===== config.mk =====
export PLATFORM = ihp-sg13g2
export DESIGN_NAME = program_loader_flat
export DESIGN_NICKNAME = d
export VERILOG_FILES = /design/src/rtl/procesor_pkg.sv /design/src/rtl/program_loader_if.sv /design/src/rtl/program_loader_word_assembler.sv /design/src/rtl/program_loader.sv /design/src/flat_wrapper.sv
export SDC_FILE = /design/constraint.sdc
export NUM_CORES = 1
export LEC_CHECK = 0
export ABC_AREA = 1
export ABC_CLOCK_PERIOD_IN_PS = 4950
export BUFFER_PORTS_ARGS = -buffer_cell sg13g2_buf_4
export CORE_UTILIZATION = 33
export DETAILED_ROUTE_END_ITERATION = 10
export HOLD_SLACK_MARGIN = 0.03
export PLACE_DENSITY = 0.51
export SETUP_SLACK_MARGIN = 0.2
export SYNTH_ARGS = -nofsm -noshare
export SYNTH_HDL_FRONTEND = slang
export SYNTH_SLANG_ARGS = --single-unit

===== constraint.sdc =====
create_clock -name CLK -period 4.95 [get_ports CLK]
set_input_delay 0 -clock CLK [delete_from_list [all_inputs] [get_ports CLK]]
set_output_delay 0 -clock CLK [all_outputs]
set_load 0.05 [all_outputs]

===== src/rtl/procesor_pkg.sv =====
// Shared processor constants and the program-loader state type.
// The instruction decoder and the program memory use the same width constants.
package procesor_pkg;

  localparam int unsigned INS_WIDTH = 26;
  localparam int unsigned PC_WIDTH  = 16;

  typedef enum logic [2:0] {
    StIdle,
    StLenLo,
    StLenHi,
    StData,
    StChk,
    StDone,
    StError
  } loader_state_t;

endpackage


===== src/rtl/program_loader_if.sv =====
// Byte-stream and program-RAM write bundle of the program loader.
//   master: host side; drives byte_in/byte_valid and observes ready and the RAM write port.
//   slave : loader side; accepts bytes and drives the RAM write port.
interface program_loader_if
  import procesor_pkg::*;
#(
  parameter int unsigned ADDR_WIDTH = PC_WIDTH,
  parameter int unsigned INS_WIDTH  = procesor_pkg::INS_WIDTH
);
  logic [7:0]            byte_in;
  logic                  byte_valid;
  logic                  byte_ready;
  logic                  prog_we;
  logic [ADDR_WIDTH-1:0] prog_addr;
  logic [INS_WIDTH-1:0]  prog_data;

  modport master (
    output byte_in, byte_valid,
    input  byte_ready, prog_we, prog_addr, prog_data
  );

  modport slave (
    input  byte_in, byte_valid,
    output byte_ready, prog_we, prog_addr, prog_data
  );
endinterface


===== src/rtl/program_loader_word_assembler.sv =====
// Collects four accepted bytes little-endian into one instruction word.
//   CLK, RST     : clock, asynchronous active-high reset
//   clear_i      : restart byte position at b0
//   accept_i     : byte_i is taken this cycle
//   word_done_o  : combinational pulse on acceptance of b3
//   word_o       : {b3,b2,b1,b0} truncated to the instruction width, valid with word_done_o
module word_assembler
  import procesor_pkg::*;
#(
  parameter int unsigned InsWidth = INS_WIDTH
) (
  input  logic                CLK,
  input  logic                RST,
  input  logic                clear_i,
  input  logic                accept_i,
  input  logic [7:0]          byte_i,
  output logic                word_done_o,
  output logic [InsWidth-1:0] word_o
);

  logic [1:0]  cnt_q;
  // b3 is used straight from the input, so only b0..b2 need storing.
  logic [23:0] shift_q;
  logic [31:0] full;
  logic        unused_hi;

  always_ff @(posedge CLK or posedge RST) begin
    if (RST) begin
      cnt_q   <= 2'd0;
      shift_q <= 24'd0;
    end else if (clear_i) begin
      cnt_q <= 2'd0;
    end else if (accept_i) begin
      cnt_q   <= cnt_q + 2'd1;
      shift_q <= {byte_i, shift_q[23:8]};
    end
  end

  always_comb begin
    full        = {byte_i, shift_q};
    word_done_o = accept_i && (cnt_q == 2'd3);
    word_o      = full[InsWidth-1:0];
    unused_hi   = ^full[31:InsWidth];
  end

endmodule


===== src/rtl/program_loader.sv =====
// Loads a framed byte stream into program RAM and holds the CPU while doing so.
//   CLK, RST      : clock, asynchronous active-high reset
//   start         : arm pulse, honoured only in IDLE/DONE/ERROR
//   bus           : byte handshake in, program-RAM write port out
//   cpu_hold      : PC hold, high while loading and after a checksum error
//   busy          : frame in progress
//   done / error  : result of the last frame (levels)
//   words_loaded  : words written in the current or last frame
module program_loader
  import procesor_pkg::*;
#(
  parameter int unsigned ADDR_WIDTH = PC_WIDTH,
  parameter int unsigned INS_WIDTH  = procesor_pkg::INS_WIDTH
) (
  input  logic              CLK,
  input  logic              RST,
  input  logic              start,
  program_loader_if.slave   bus,
  output logic              cpu_hold,
  output logic              busy,
  output logic              done,
  output logic              error,
  output logic [15:0]       words_loaded
);

  loader_state_t         state_q, state_d;
  logic                  hs, start_ok, last_word;
  logic [15:0]           len_q, words_q;
  logic [7:0]            xor_q;
  logic                  prog_we_q;
  logic [ADDR_WIDTH-1:0] prog_addr_q;
  logic [INS_WIDTH-1:0]  prog_data_q;
  logic                  word_done;
  logic [INS_WIDTH-1:0]  word;

  word_assembler #(
    .InsWidth (INS_WIDTH)
  ) u_word_assembler (
    .CLK         (CLK),
    .RST         (RST),
    .clear_i     (start_ok),
    .accept_i    (hs && (state_q == StData)),
    .byte_i      (bus.byte_in),
    .word_done_o (word_done),
    .word_o      (word)
  );

  always_ff @(posedge CLK or posedge RST) begin
    if (RST) state_q <= StIdle;
    else     state_q <= state_d;
  end

  always_comb begin
    state_d   = state_q;
    busy      = 1'b0;
    cpu_hold  = 1'b0;
    done      = 1'b0;
    error     = 1'b0;
    start_ok  = 1'b0;
    hs        = 1'b0;
    last_word = (words_q + 16'd1) == len_q;

    unique case (state_q)
      StLenLo, StLenHi, StData, StChk: begin
        busy     = 1'b1;
        cpu_hold = 1'b1;
      end
      StError: begin
        error    = 1'b1;
        cpu_hold = 1'b1;
      end
      StDone:  done = 1'b1;
      default: ;
    endcase

    bus.byte_ready = busy;
    hs             = bus.byte_valid && busy;
    start_ok       = start && !busy;

    unique case (state_q)
      StIdle, StDone, StError: if (start) state_d = StLenLo;
      StLenLo: if (hs) state_d = StLenHi;
      StLenHi: if (hs) state_d = ({bus.byte_in, len_q[7:0]} != 16'd0) ? StData : StChk;
      StData:  if (word_done && last_word) state_d = StChk;
      StChk:   if (hs) state_d = (bus.byte_in == xor_q) ? StDone : StError;
      default: state_d = StIdle;
    endcase
  end

  always_ff @(posedge CLK or posedge RST) begin
    if (RST) begin
      len_q       <= 16'd0;
      words_q     <= 16'd0;
      xor_q       <= 8'd0;
      prog_we_q   <= 1'b0;
      prog_addr_q <= '0;
      prog_data_q <= '0;
    end else begin
      prog_we_q <= word_done;
      if (word_done) begin
        prog_addr_q <= ADDR_WIDTH'(words_q);
        prog_data_q <= word;
        words_q     <= words_q + 16'd1;
      end
      if (hs && (state_q == StLenLo)) len_q[7:0]  <= bus.byte_in;
      if (hs && (state_q == StLenHi)) len_q[15:8] <= bus.byte_in;
      // The checksum byte itself is compared, not folded in.
      if (hs && (state_q != StChk)) xor_q <= xor_q ^ bus.byte_in;
      if (start_ok) begin
        xor_q   <= 8'd0;
        words_q <= 16'd0;
        len_q   <= 16'd0;
      end
    end
  end

  always_comb begin
    bus.prog_we   = prog_we_q;
    bus.prog_addr = prog_addr_q;
    bus.prog_data = prog_data_q;
    words_loaded  = words_q;
  end

endmodule

===== src/flat_wrapper.sv =====
// flat-port wrapper written by rule: the top's interface ports become plain ports
module program_loader_flat import procesor_pkg::*;
#(
  parameter int unsigned ADDR_WIDTH = PC_WIDTH,
  parameter int unsigned INS_WIDTH  = procesor_pkg::INS_WIDTH
)
  (CLK, RST, start, cpu_hold, busy, done, error, words_loaded, bus_byte_in, bus_byte_valid, bus_byte_ready, bus_prog_we, bus_prog_addr, bus_prog_data);
  program_loader_if #(.ADDR_WIDTH(ADDR_WIDTH), .INS_WIDTH(INS_WIDTH)) bus_i ();
  input  logic CLK;
  input  logic RST;
  input  logic start;
  output logic cpu_hold;
  output logic busy;
  output logic done;
  output logic error;
  output logic [15:0] words_loaded;
  input wire logic [$bits(bus_i.byte_in)-1:0] bus_byte_in;
  input wire logic [$bits(bus_i.byte_valid)-1:0] bus_byte_valid;
  output wire logic [$bits(bus_i.byte_ready)-1:0] bus_byte_ready;
  output wire logic [$bits(bus_i.prog_we)-1:0] bus_prog_we;
  output wire logic [$bits(bus_i.prog_addr)-1:0] bus_prog_addr;
  output wire logic [$bits(bus_i.prog_data)-1:0] bus_prog_data;
  assign bus_i.byte_in = bus_byte_in;
  assign bus_i.byte_valid = bus_byte_valid;
  assign bus_byte_ready = bus_i.byte_ready;
  assign bus_prog_we = bus_i.prog_we;
  assign bus_prog_addr = bus_i.prog_addr;
  assign bus_prog_data = bus_i.prog_data;
  program_loader #(.ADDR_WIDTH(ADDR_WIDTH), .INS_WIDTH(INS_WIDTH)) u_core (.CLK(CLK), .RST(RST), .start(start), .bus(bus_i), .cpu_hold(cpu_hold), .busy(busy), .done(done), .error(error), .words_loaded(words_loaded));
endmodule

==> summary.txt, run 1 <==
Pwr
  • Power share of the clock group: 0.260
  • Net Sw Power: 643 uW
  • Power per standard cell area: 248 mW/mm2
  • Sw frac: 0.228
  • Combinational power share: 0.181
  • Worst VDD drop: around 0.0045 V
  • Leak: 1.06 uW
  • Seq pwr share: 0.559
  • Internal: ~2200 uW

Clock tree
  • CTS sink cnt: ~110
  • Number of CTS-inserted buffers: 17
  • CTS tree: done
  • Clock Root Buffer: buf_8
  • Htree depth: 4
  • Latest clock arrival within the worst-skew pair: about 0.3 ns
  • Longest Clk Path Bufs: 2
  • Reg clk slew, reported paths: 0.03 ns

Timing
  • RSZ-0062 raised after global routing: false
  • # setup viols final: 0
  • Slew HR: 0.875
  • Least-Margin Pin Slew: between 0.3 and 0.4 ns
  • Post-route minimum period: approximately 2.3 ns
  • Max Clk Rate: 0.439 GHz
  • Max-fanout violation count: 1
  • Final Max Slew Viols: 0
  • Setup TNS Final: 0 ns
  • Final hold vios: 0
  • Final Cycle Share: 0.460
  • Final Skew: approximately 0.014 ns
  • Final hold slack: around 0.043 ns

Synthesis
  • Main synth FF type: dfrbpq_1
  • Mapped Area: 0.00927 mm2
  • Syn Area/Cell: between 15 and 20 um2
  • Synth warnings: 1
  • Yosys reg bits: roughly 110
  • Mapped Nets: between 500 and 600
  • Post-Synthesis Cells: around 570
  • Synth top area cells: dfrbpq_1 (59%), o21ai_1 (11%), nand2_1 (9.9%), inv_1 (4.6%), nand3_1 (3.5%)
  • Yosys top cell by area: dfrbpq_1
  • Sequential element share of the synthesized area: 0.592
  • Netlist cell types: 23
  • Post-synthesis compound-gate area fraction: 0.110
  • Area share of the largest cell type after synthesis: 0.592
  • Most frequent cell after synthesis: nand2_1
  • Mux cell area share after synthesis: 0.00783
  • Xor/xnor cell area share of the yosys netlist: 0.0329
  • Post-synth top cells: nand2_1 (126), dfrbpq_1 (112), o21ai_1 (108)
  • Simple-Gate Fraction of Synth Area: 0.187
  • Main combinational cell family by area after synthesis: simple AND/OR/NAND/NOR gates

Placed design
  • Final Wtd Congestion: just over 0.5
  • Port bufs: 75
  • Dpl cell area: ~0.010 mm2
  • Placed wire-length estimate: around 14 mm

Drt
  • Pre-antenna DRT Iters: 4
  • Routed Antenna Nets: 0
  • DR vias: 3,979
  • Wire per inst: about 26 um
  • Vias per cell: just under 6
  • Residual DRC count: 0
  • Drt total wl: about 18 mm
  • Initial drt markers: ~120

Final layout
  • Area grow syn2layout: 22.5%
  • Design area: 0.0114 mm2
  • Share of layout cells above drive strength 1: 0.150
  • ANT cells: 0
  • Nets: 700

Floorplan
  • Core Box Area: roughly 0.027 mm2
  • Die height: ~200 um
  • Die area: about 0.041 mm2
  • Io pins: 76
  • Row count: between 40 and 50
  • N_taps: 0
  • Initial Utilization: 0.341
  • Die X: slightly above 200 um

Worst setup path
  • Flop-to-flop setup slack: between 2 and 3 ns
  • FF-to-FF End: u_core.state_q[0]
  • Data required, critical path: roughly 5 ns
  • Critical Path Start Type: flip-flop
  • Worst setup EP type: flip-flop
  • RR Startpoint: u_core.state_q[1]
  • CP Class: flip-flop to flip-flop
  • Arrival time at the worst endpoint: 2.45 ns
  • R2R depth: 16
  • CP Max Fanout: 8

Global route
  • First-pass GRT wire length: approximately 28 mm
  • Tot GR Track Use: 0.0591
  • Vias in the first global route: around 4,300
  • Grt total ovfl: 0
  • Initial antenna violation count: 0
  • Pin count of the biggest net entering global routing: 17

Status
  • Status: finished, violations left
  • Failing checks: fanout limit

Min path
  • HP Start: start
  • WHS Endpoint: u_core.u_word_assembler.cnt_q[0]
  • Worst Hold Class: input port to flip-flop
  • Hold Path Cell Cnt: 4

Run
  • Maximum capacitance violations: 0
worst max-delay path, stage by stage (launching register included):
cell and delay, ns:
dfrbpq_1 0.23, inv_1 0.06, nor2_1 0.08, inv_1 0.10
nor3_1 0.27, nand2_1 0.13, inv_1 0.07, nand2_1 0.22
nor3_1 0.18, nand3_1 0.11, nor3_1 0.11, nand3_1 0.11
nor3_2 0.10, nand3_1 0.15, nand2_2 0.08, nand3_1 0.09
nand2_1 0.06
flip-flops by register name, summed over array words and instances (netlist names):
name,flops
u_core.len_q,16
u_core.words_loaded,16
u_core.bus.prog_we,1
u_core.xor_q,8
u_core.bus.prog_data,26
u_core.bus.prog_addr,16
u_core.u_word_assembler.cnt_q,2
u_core.u_word_assembler.shift_q,24
u_core.state_q,3
stage by stage:
step	setup WS, ns	utilization	std cells	power, uW
floorplan	2.82	-	568	1950
global placement	2.75	0.385	660	2090
detailed placement	2.68	0.385	660	2100
CTS	2.66	0.418	686	2850
global route	2.36	0.418	686	2950
finish	2.67	0.418	686	2820
area by class of cell:
class                      instances  area (um2)
clock buffer                      17         749
fill                            1664       15800
inverter                          78         425
multi-input combinational        349        3130
sequential                       112        5490
timing repair buffer             130        1570
cell families after synthesis:
logic type	count (synthesis)
and+or+nand+nor	212
DFF	112
buffers and inverters	107
muxes	4
AOI/OAI and AO/OA	112
xor gates and xnor gates	21
repair_timing:
| action | CTS | global route |
|---|---|---|
| hold buffers | 9 | 0 |
| endpoints found under the hold margin | 36 | 0 |
| setup buffers | 0 | 0 |
| gates resized for setup | 0 | 0 |
worst max-delay path by stage:
stage | from | endpoint | slack, ns
6_report | u_core.state_q[1] | u_core.state_q[0] | 2.67
5_1_grt | u_core.state_q[1] | u_core.state_q[0] | 2.36
4_1_cts | u_core.state_q[1] | u_core.state_q[0] | 2.66
3_5_place_dp | u_core.state_q[1] | u_core.state_q[0] | 2.68
3_3_place_gp | u_core.state_q[1] | u_core.state_q[2] | 2.75
2_1_floorplan | RST | u_core.bus.prog_addr[0] | 2.82
power by group through the flow:
stage                     clock (uW)  combinational [uW]  sequential, uW
final                            732                 511            1580
after global routing             784                 578            1590
after global placement             0                 505            1590
after CTS                        750                 520            1580
after detailed placement           0                 511            1590
after floorplan                    0                 357            1590
per-layer routing:
metal | up-vias | track usage | wire length [um]
Metal4 | 0 | 0.000647 | 191
Metal3 | 32 | 0.103 | 8630
Metal2 | 1791 | 0.136 | 8830
Metal5 | - | 0 | 0
Metal1 | 2156 | - | -
placed cells by master (no fill, tap or decap), types with 10 or more instances in the layout:
master,count
xnor2_1,12
buf_1,46
nand3_1,36
inv_1,78
nor2_1,17
buf_4,75
nand2_1,126
nor3_1,10
buf_16,16
dfrbpq_1,112
o21ai_1,108
No activity file was read; power rests on OpenSTA's default activity.
==> run 2, diff against run 1 <==
- ABC_AREA: 1 -> 0
- ABC_CLOCK_PERIOD_IN_PS: 4950 -> 2200
- PLACE_DENSITY: 0.51 -> 0.5
- clock period: 4.95 -> 2.2 ns (I/O delays scaled with it)
==> summary.txt, run 2 <==
Global route
  • First-pass GRT wire length: 28.5 mm (+1.9%)
  • Grt total ovfl: 0 (unchanged)
  • Initial antenna violation count: 0 (unchanged)
  • Tot GR Track Use: 0.0589 (-0.000199)
  • Pin count of the biggest net entering global routing: 17 (unchanged)
  • Vias in the first global route: 4,182 (-2.4%)

Pwr
  • Leak: 1.18 uW (+12%)
  • Total power draw: 7730 uW (+170%)
  • Power per standard cell area: 659 mW/mm2 (+170%)
  • Worst VDD drop: 0.0189 V (+320%)

Clock tree
  • CTS tree: done
  • Number of CTS-inserted buffers: 17 (unchanged)
  • Longest Clk Path Bufs: 2 (unchanged)
  • Reg clk slew, reported paths: 0.03 ns (about the same)
  • CTS sink cnt: 112 (unchanged)
  • Latest clock arrival within the worst-skew pair: 0.30 ns (about the same)
  • Htree depth: 4 (unchanged)
  • Clock Root Buffer: buf_8
  • Post-CTS Resized: 0 (unchanged)

Synthesis
  • Xor/xnor cell area share of the yosys netlist: 0.0498 (+0.0170)
  • Main synth FF type: dfrbpq_1
  • Syn Area/Cell: 19.5 um2 (+20%)
  • Mapped Nets: 519 (-11%)
  • Post-synth top cells: dfrbpq_1 (112), mux2_1 (64), nand2_1 (48)
  • Mapped Area: 0.00990 mm2 (+6.8%)
  • Main combinational cell family by area after synthesis: simple AND/OR/NAND/NOR gates
  • Yosys reg bits: 112 (unchanged)
  • Most frequent cell after synthesis: dfrbpq_1
  • Mux cell area share after synthesis: 0.117 (+0.109)
  • Synth top area cells: dfrbpq_1 (55%), mux2_1 (12%), o21ai_1 (3.8%), nand2_1 (3.5%), xor2_1 (3.5%)
  • Post-synthesis compound-gate area fraction: 0.0819 (-0.0285)
  • Simple-Gate Fraction of Synth Area: 0.131 (-0.0553)
  • Synth warnings: 1 (unchanged)
  • Netlist cell types: 34 (+48%)
  • Sequential element share of the synthesized area: 0.554 (-0.0377)
  • Yosys top cell by area: dfrbpq_1
  • Area share of the largest cell type after synthesis: 0.554 (-0.0377)
  • Post-Synthesis Cells: 507 (-11%)

Placed design
  • Port bufs: 75 (unchanged)
  • Final Wtd Congestion: 0.479 (-6.3%)
  • Placement Setup Slack: 0.431 ns (-2.25 ns)
  • Dpl cell area: 0.0108 mm2 (+3.6%)
  • Placed wire-length estimate: 14.0 mm (+2.0%)

Status
  • Status: finished, violations left
  • Failing checks: fanout limit

Drt
  • Pre-antenna DRT Iters: 4 (unchanged)
  • DR WL Metal3: 8.62 mm (-0.12%)
  • Residual DRC count: 0 (unchanged)
  • DR vias: 3,864 (-2.9%)
  • Drt total wl: 18.3 mm (+3.9%)
  • Routed wl Metal4: 87 um (-54%)
  • Initial drt markers: 170 (+37%)
  • Vias per cell: 6.31 (+8.9%)
  • DRT Metal2 WL: 9.63 mm (+9.1%)
  • Wire per inst: 30.0 um (+16%)
  • Routed Antenna Nets: 0 (unchanged)

Final layout
  • Area grow syn2layout: 18.5%
  • Most frequent cells in the layout: dfrbpq_1 (112), buf_4 (75), mux2_1 (64)
  • Design area: 0.0117 mm2 (+3.3%)
  • Max reg flops: 26 (unchanged)
  • Nets: 626 (-11%)
  • Commonest non-fill, non-tap cell in the layout: dfrbpq_1
  • Share of layout cells above drive strength 1: 0.163 (+0.0133)
  • ANT cells: 0 (unchanged)

Floorplan
  • Core Box Area: 0.0294 mm2 (+8.3%)
  • Io pins: 76 (unchanged)
  • Die X: 208 um (+2.8%)
  • Die area: 0.0434 mm2 (+5.6%)
  • Row count: 45 (+4.7%)
  • Initial Utilization: 0.337 (-0.00457)
  • Die height: 208 um (+2.8%)
  • N_taps: 0 (unchanged)

Timing
  • Post-route minimum period: 1.73 ns (-0.542 ns)
  • # setup viols final: 0 (unchanged)
  • Final hold slack: 0.0659 ns (+0.0228 ns)
  • Post-route setup slack: 0.467 ns (-2.21 ns)
  • Final Max Slew Viols: 0 (unchanged)
  • Final Skew: 0.0112 ns (-0.00249 ns)
  • Max-fanout violation count: 1 (unchanged)
  • Final Cycle Share: 0.788 (+0.328)
  • Max Clk Rate: 0.577 GHz (+31%)
  • Setup TNS Final: 0 ns (unchanged)
  • Slew HR: 0.796 (-0.0792)
  • RSZ-0062 raised after global routing: false
  • Least-Margin Pin Slew: 0.511 ns (+0.199 ns)
  • Final hold vios: 0 (unchanged)

Run
  • Maximum capacitance violations: 0 (unchanged)

Worst setup path
  • Worst setup EP type: flip-flop
  • CP Max Fanout: 8 (unchanged)
  • Data required, critical path: 2.38 ns (-2.75 ns)
  • Arrival time at the worst endpoint: 1.91 ns (-0.54 ns)
  • Critical Path Start Type: flip-flop
  • CP Class: flip-flop to flip-flop

Min path
  • Worst Hold Class: input port to flip-flop
## run 2: metrics by stage
stage,util,cells
2_1_floorplan,-,507
3_3_place_gp,0.369,586
3_5_place_dp,0.369,586
4_1_cts,0.399,612
5_1_grt,0.399,612
6_report,0.399,612
## run 2: final timing paths
kind | startpoint | end | slack, ns | cells after the start
min in group asynchronous | RST | u_core.bus.prog_addr[14] | 0.36 | 3
max reg2reg | u_core.words_loaded[1] | u_core.state_q[2] | 0.47 | 8
min | bus_byte_valid | u_core.u_word_assembler.cnt_q[0] | 0.07 | 5
max | u_core.words_loaded[1] | u_core.state_q[2] | 0.47 | 8
max in group asynchronous | RST | u_core.len_q[1] | 1.09 | 6
min reg2reg | u_core.bus.prog_addr[5] | u_core.bus.prog_addr[5] | 0.29 | 2
## run 2: cell type report
class | instances | area [um2]
timing repair buffer | 134 | 1600
inverter | 24 | 138
multi-input combinational | 325 | 3760
clock buffer | 17 | 749
sequential | 112 | 5490
fill | 1776 | 17700
## run 2: timing repair
action,in CTS,in global routing
setup buffers,0,0
hold endpoints to repair,38,0
hold buffers,9,0
## run 2: power by group
| part | internal (uW) | switching (uW) |
|---|---|---|
| Clock | 1090 | 563 |
| Combinational | 911 | 1080 |
| Sequential | 3760 | 330 |
## run 2: logic make-up after synthesis
logic type	count (synthesis)
xor+xnor	34
compound gates	81
mux	64
simple gates	146
buf+inv	70
flops	112
## run 2: per-layer routing
layer | part of all wire | up-vias | global-route usage
Metal5 | 0 | - | 0
Metal4 | 0.0047 | 0 | 0
Metal3 | 0.47 | 25 | 0.0991
Metal2 | 0.53 | 1803 | 0.141
Metal1 | - | 2036 | -
## run 2: critical path, cell delays in order (launching register included)
cell	delay, ns
dfrbpq_1	0.18
buf_1	0.17
nand3_1	0.28
nor3_2	0.25
xor2_1	0.15
a221oi_1	0.09
or3_1	0.16
nor4_2	0.21
or2_1	0.13
==> run 3, diff against run 2 <==
- ABC_AREA: 0 -> 1
- ABC_CLOCK_PERIOD_IN_PS: 2200 -> 1590
- PLACE_DENSITY: 0.5 -> 0.53
- clock period: 2.2 -> 1.59 ns (I/O delays scaled with it)
==> summary.txt, run 3 (same netlist as run 1, synthesis figures left out) <==
Status
  • Status: finished, violations left
  • Failing checks: fanout limit, setup timing

Final layout
  • Filler cell count: 1,646 (-7.3%)
  • Area grow syn2layout: 31.6%
  • Max reg flops: 26 (unchanged)
  • Multi-input gate area: 0.00319 mm2 (-15%)
  • Non-filler cells in the finished layout: 774 (+26%)
  • Register Area: 0.00549 mm2 (+0.13%)
  • Nets: 773 (+23%)
  • Share of layout cells above drive strength 1: 0.200 (+0.0369)
  • Most frequent cells in the layout: nand2_1 (120), o21ai_1 (108), dfrbpq_1 (108)
  • ANT cells: 0 (unchanged)
  • Commonest non-fill, non-tap cell in the layout: nand2_1

Clock tree
  • Reg clk slew, reported paths: 0.03 ns (about the same)
  • CTS sink cnt: 112 (unchanged)
  • Htree depth: 4 (unchanged)
  • CTS tree: done
  • Latest clock arrival within the worst-skew pair: 0.30 ns (about the same)
  • Number of CTS-inserted buffers: 17 (unchanged)
  • Longest Clk Path Bufs: 2 (unchanged)
  • Clock Root Buffer: buf_8

Floorplan
  • Die area: 0.0410 mm2 (-5.3%)
  • Core Box Area: 0.0272 mm2 (-7.6%)
  • Row count: 43 (-4.4%)
  • Die height: 203 um (-2.7%)
  • N_taps: 0 (unchanged)
  • Io pins: 76 (unchanged)
  • Initial Utilization: 0.341 (+0.00457)
  • Die X: 203 um (-2.7%)

Global route
  • Grt total ovfl: 0 (unchanged)
  • Tot GR Track Use: 0.0606 (+0.00168)
  • Pin count of the biggest net entering global routing: 17 (unchanged)
  • Vias in the first global route: 4,544 (+8.7%)
  • First-pass GRT wire length: 28.9 mm (+1.3%)
  • Initial antenna violation count: 0 (unchanged)

Timing
  • Slew HR: 0.903 (+0.107)
  • # setup viols final: 3 (+3)
  • Final hold slack: 0.0557 ns (-0.0102 ns)
  • Final Skew: 0.00848 ns (-0.00275 ns)
  • Final Max Slew Viols: 0 (unchanged)
  • Final hold vios: 0 (unchanged)
  • Final Cycle Share: 1.13 (+0.343)
  • Post-route setup slack: -0.208 ns (-0.674 ns)
  • RSZ-0062 raised after global routing: true
  • Max-fanout violation count: 1 (unchanged)
  • Least-Margin Pin Slew: 0.242 ns (-0.269 ns)
  • Post-route minimum period: 1.80 ns (+0.0643 ns)
  • Max Clk Rate: 0.556 GHz (-3.6%)

Pwr
  • Power per standard cell area: 746 mW/mm2 (+13%)
  • Net Sw Power: 2110 uW (+6.9%)
  • Sw frac: 0.232 (-0.0232)
  • Worst VDD drop: 0.00954 V (-49%)
  • Seq pwr share: 0.538 (+0.009)
  • Internal: 6990 uW (+21%)
  • Leak: 1.01 uW (-15%)
  • Power share of the clock group: 0.266 (+0.052)
  • Combinational power share: 0.195 (-0.062)

Placed design
  • Port bufs: 75 (unchanged)
  • Placed wire-length estimate: 14.3 mm (+1.9%)
  • Final Wtd Congestion: 0.497 (+3.7%)
  • Placed insts: 714 (+22%)

Drt
  • Routed Antenna Nets: 0 (unchanged)
  • Vias per cell: 5.53 (-12%)
  • DR vias: 4,284 (+11%)
  • Pre-antenna DRT Iters: 4 (unchanged)
  • Wire per inst: 23.7 um (-21%)
  • Initial drt markers: 190 (+12%)
  • Drt total wl: 18.4 mm (+0.14%)
  • Residual DRC count: 0 (unchanged)

Worst setup path
  • Worst path cell trace: nand2_2, nor3_2, nand4_1, nor3_2, buf_1, nand4_1, buf_2, nor3_2, buf_1, nand3_1, nand3_1, nand2_1, nand3_1, nand2_2, nand2_2, nand2_1, nand2_1
  • Critical Path Start Type: flip-flop
  • CP delay by family, top: simple AND/OR/NAND/NOR gates
  • CP Max Fanout: 4 (-4)
  • Arrival time at the worst endpoint: 1.98 ns (+0.07 ns)
  • Data required, critical path: 1.77 ns (-0.61 ns)
  • CP Class: flip-flop to flip-flop
  • Worst setup EP type: flip-flop
  • Crit path buffers/inverters: 3 (+2)
  • CP max stage cell: dfrbpq_2
  • Worst stage delay on the critical path: 0.19 ns (-0.09 ns)

Run
  • Maximum capacitance violations: 0 (unchanged)

Min path
  • Worst Hold Class: input port to flip-flop
==> run 3: cell count changes in the layout (fill, tap and decap cells not counted), moves of 13 or more <==
cell	delta
buf_2	+20
xor2_1	-15
mux2_1	-60
nand2_1	+72
buf_1	+53
inv_1	+53
o21ai_1	+66
nor2_1	-18
nand3_1	+27
a21oi_1	-13
==> run 3: metrics by stage <==
stage / utilization / power, uW / TNS [ns] / setup slack, ns / instance area (um2)
2_1_floorplan: - / 6060 / -1.04 / -0.327 / 9290
3_5_place_dp: 0.401 / 6630 / -2.06 / -0.195 / 10900
6_report: 0.449 / 9100 / -0.618 / -0.208 / 12200
3_3_place_gp: 0.401 / 6590 / -0.538 / -0.123 / 10900
4_1_cts: 0.442 / 9100 / -0.545 / -0.183 / 12000
5_1_grt: 0.449 / 9500 / -1.35 / -0.403 / 12200
==> run 3: cell type report <==
type / count / share of cell area
timing repair buffer: 203 / 0.182
sequential: 112 / 0.451
multi-input combinational: 349 / 0.261
clock buffer: 32 / 0.0704
inverter: 78 / 0.0353
==> run 3: timing repair <==
action,4_1_cts,5_1_grt
endpoints found under the setup margin,82,78
resized for setup,13,32
cloned,0,0
hold buffers,9,0
setup buffers,9,10
hold endpoints to repair,35,0
pin swaps,4,14
==> run 3: routing by layer <==
metal	GRT usage	routed length, um	share of wire
Metal2	0.140	8980	0.49
Metal4	0	499	0.027
Metal3	0.106	8890	0.48
Metal5	0	0	0
==> run 3: worst paths after layout <==
| check | start | to | slack, ns | cells after the start |
|---|---|---|---|---|
| setup / recovery | u_core.words_loaded[1] | u_core.state_q[0] | -0.21 | 17 |
| hold / removal | bus_byte_valid | u_core.u_word_assembler.cnt_q[1] | 0.06 | 6 |
| setup reg to reg | u_core.words_loaded[1] | u_core.state_q[0] | -0.21 | 17 |
| hold reg to reg | u_core.bus.prog_data[5] | u_core.bus.prog_data[5] | 0.29 | 2 |
| max in group asynchronous | RST | u_core.bus.prog_data[14] | 0.74 | 5 |
| min in group asynchronous | RST | u_core.bus.prog_addr[10] | 0.35 | 3 |
==> run 3: power by group through the flow <==
stage / clock [uW] / sequential, uW / combinational, uW
floorplan: 0 / 4940 / 1120
global placement: 0 / 4930 / 1660
detailed placement: 0 / 4940 / 1700
CTS: 2460 / 4900 / 1730
global route: 2570 / 4950 / 1990
finish: 2420 / 4900 / 1780
==> run 3: worst min-delay path, cell delays in order <==
cell	delay, ns
buf_4	0.06
inv_1	0.05
nor3_2	0.05
nand2_2	0.04
buf_1	0.07
a21oi_1	0.06
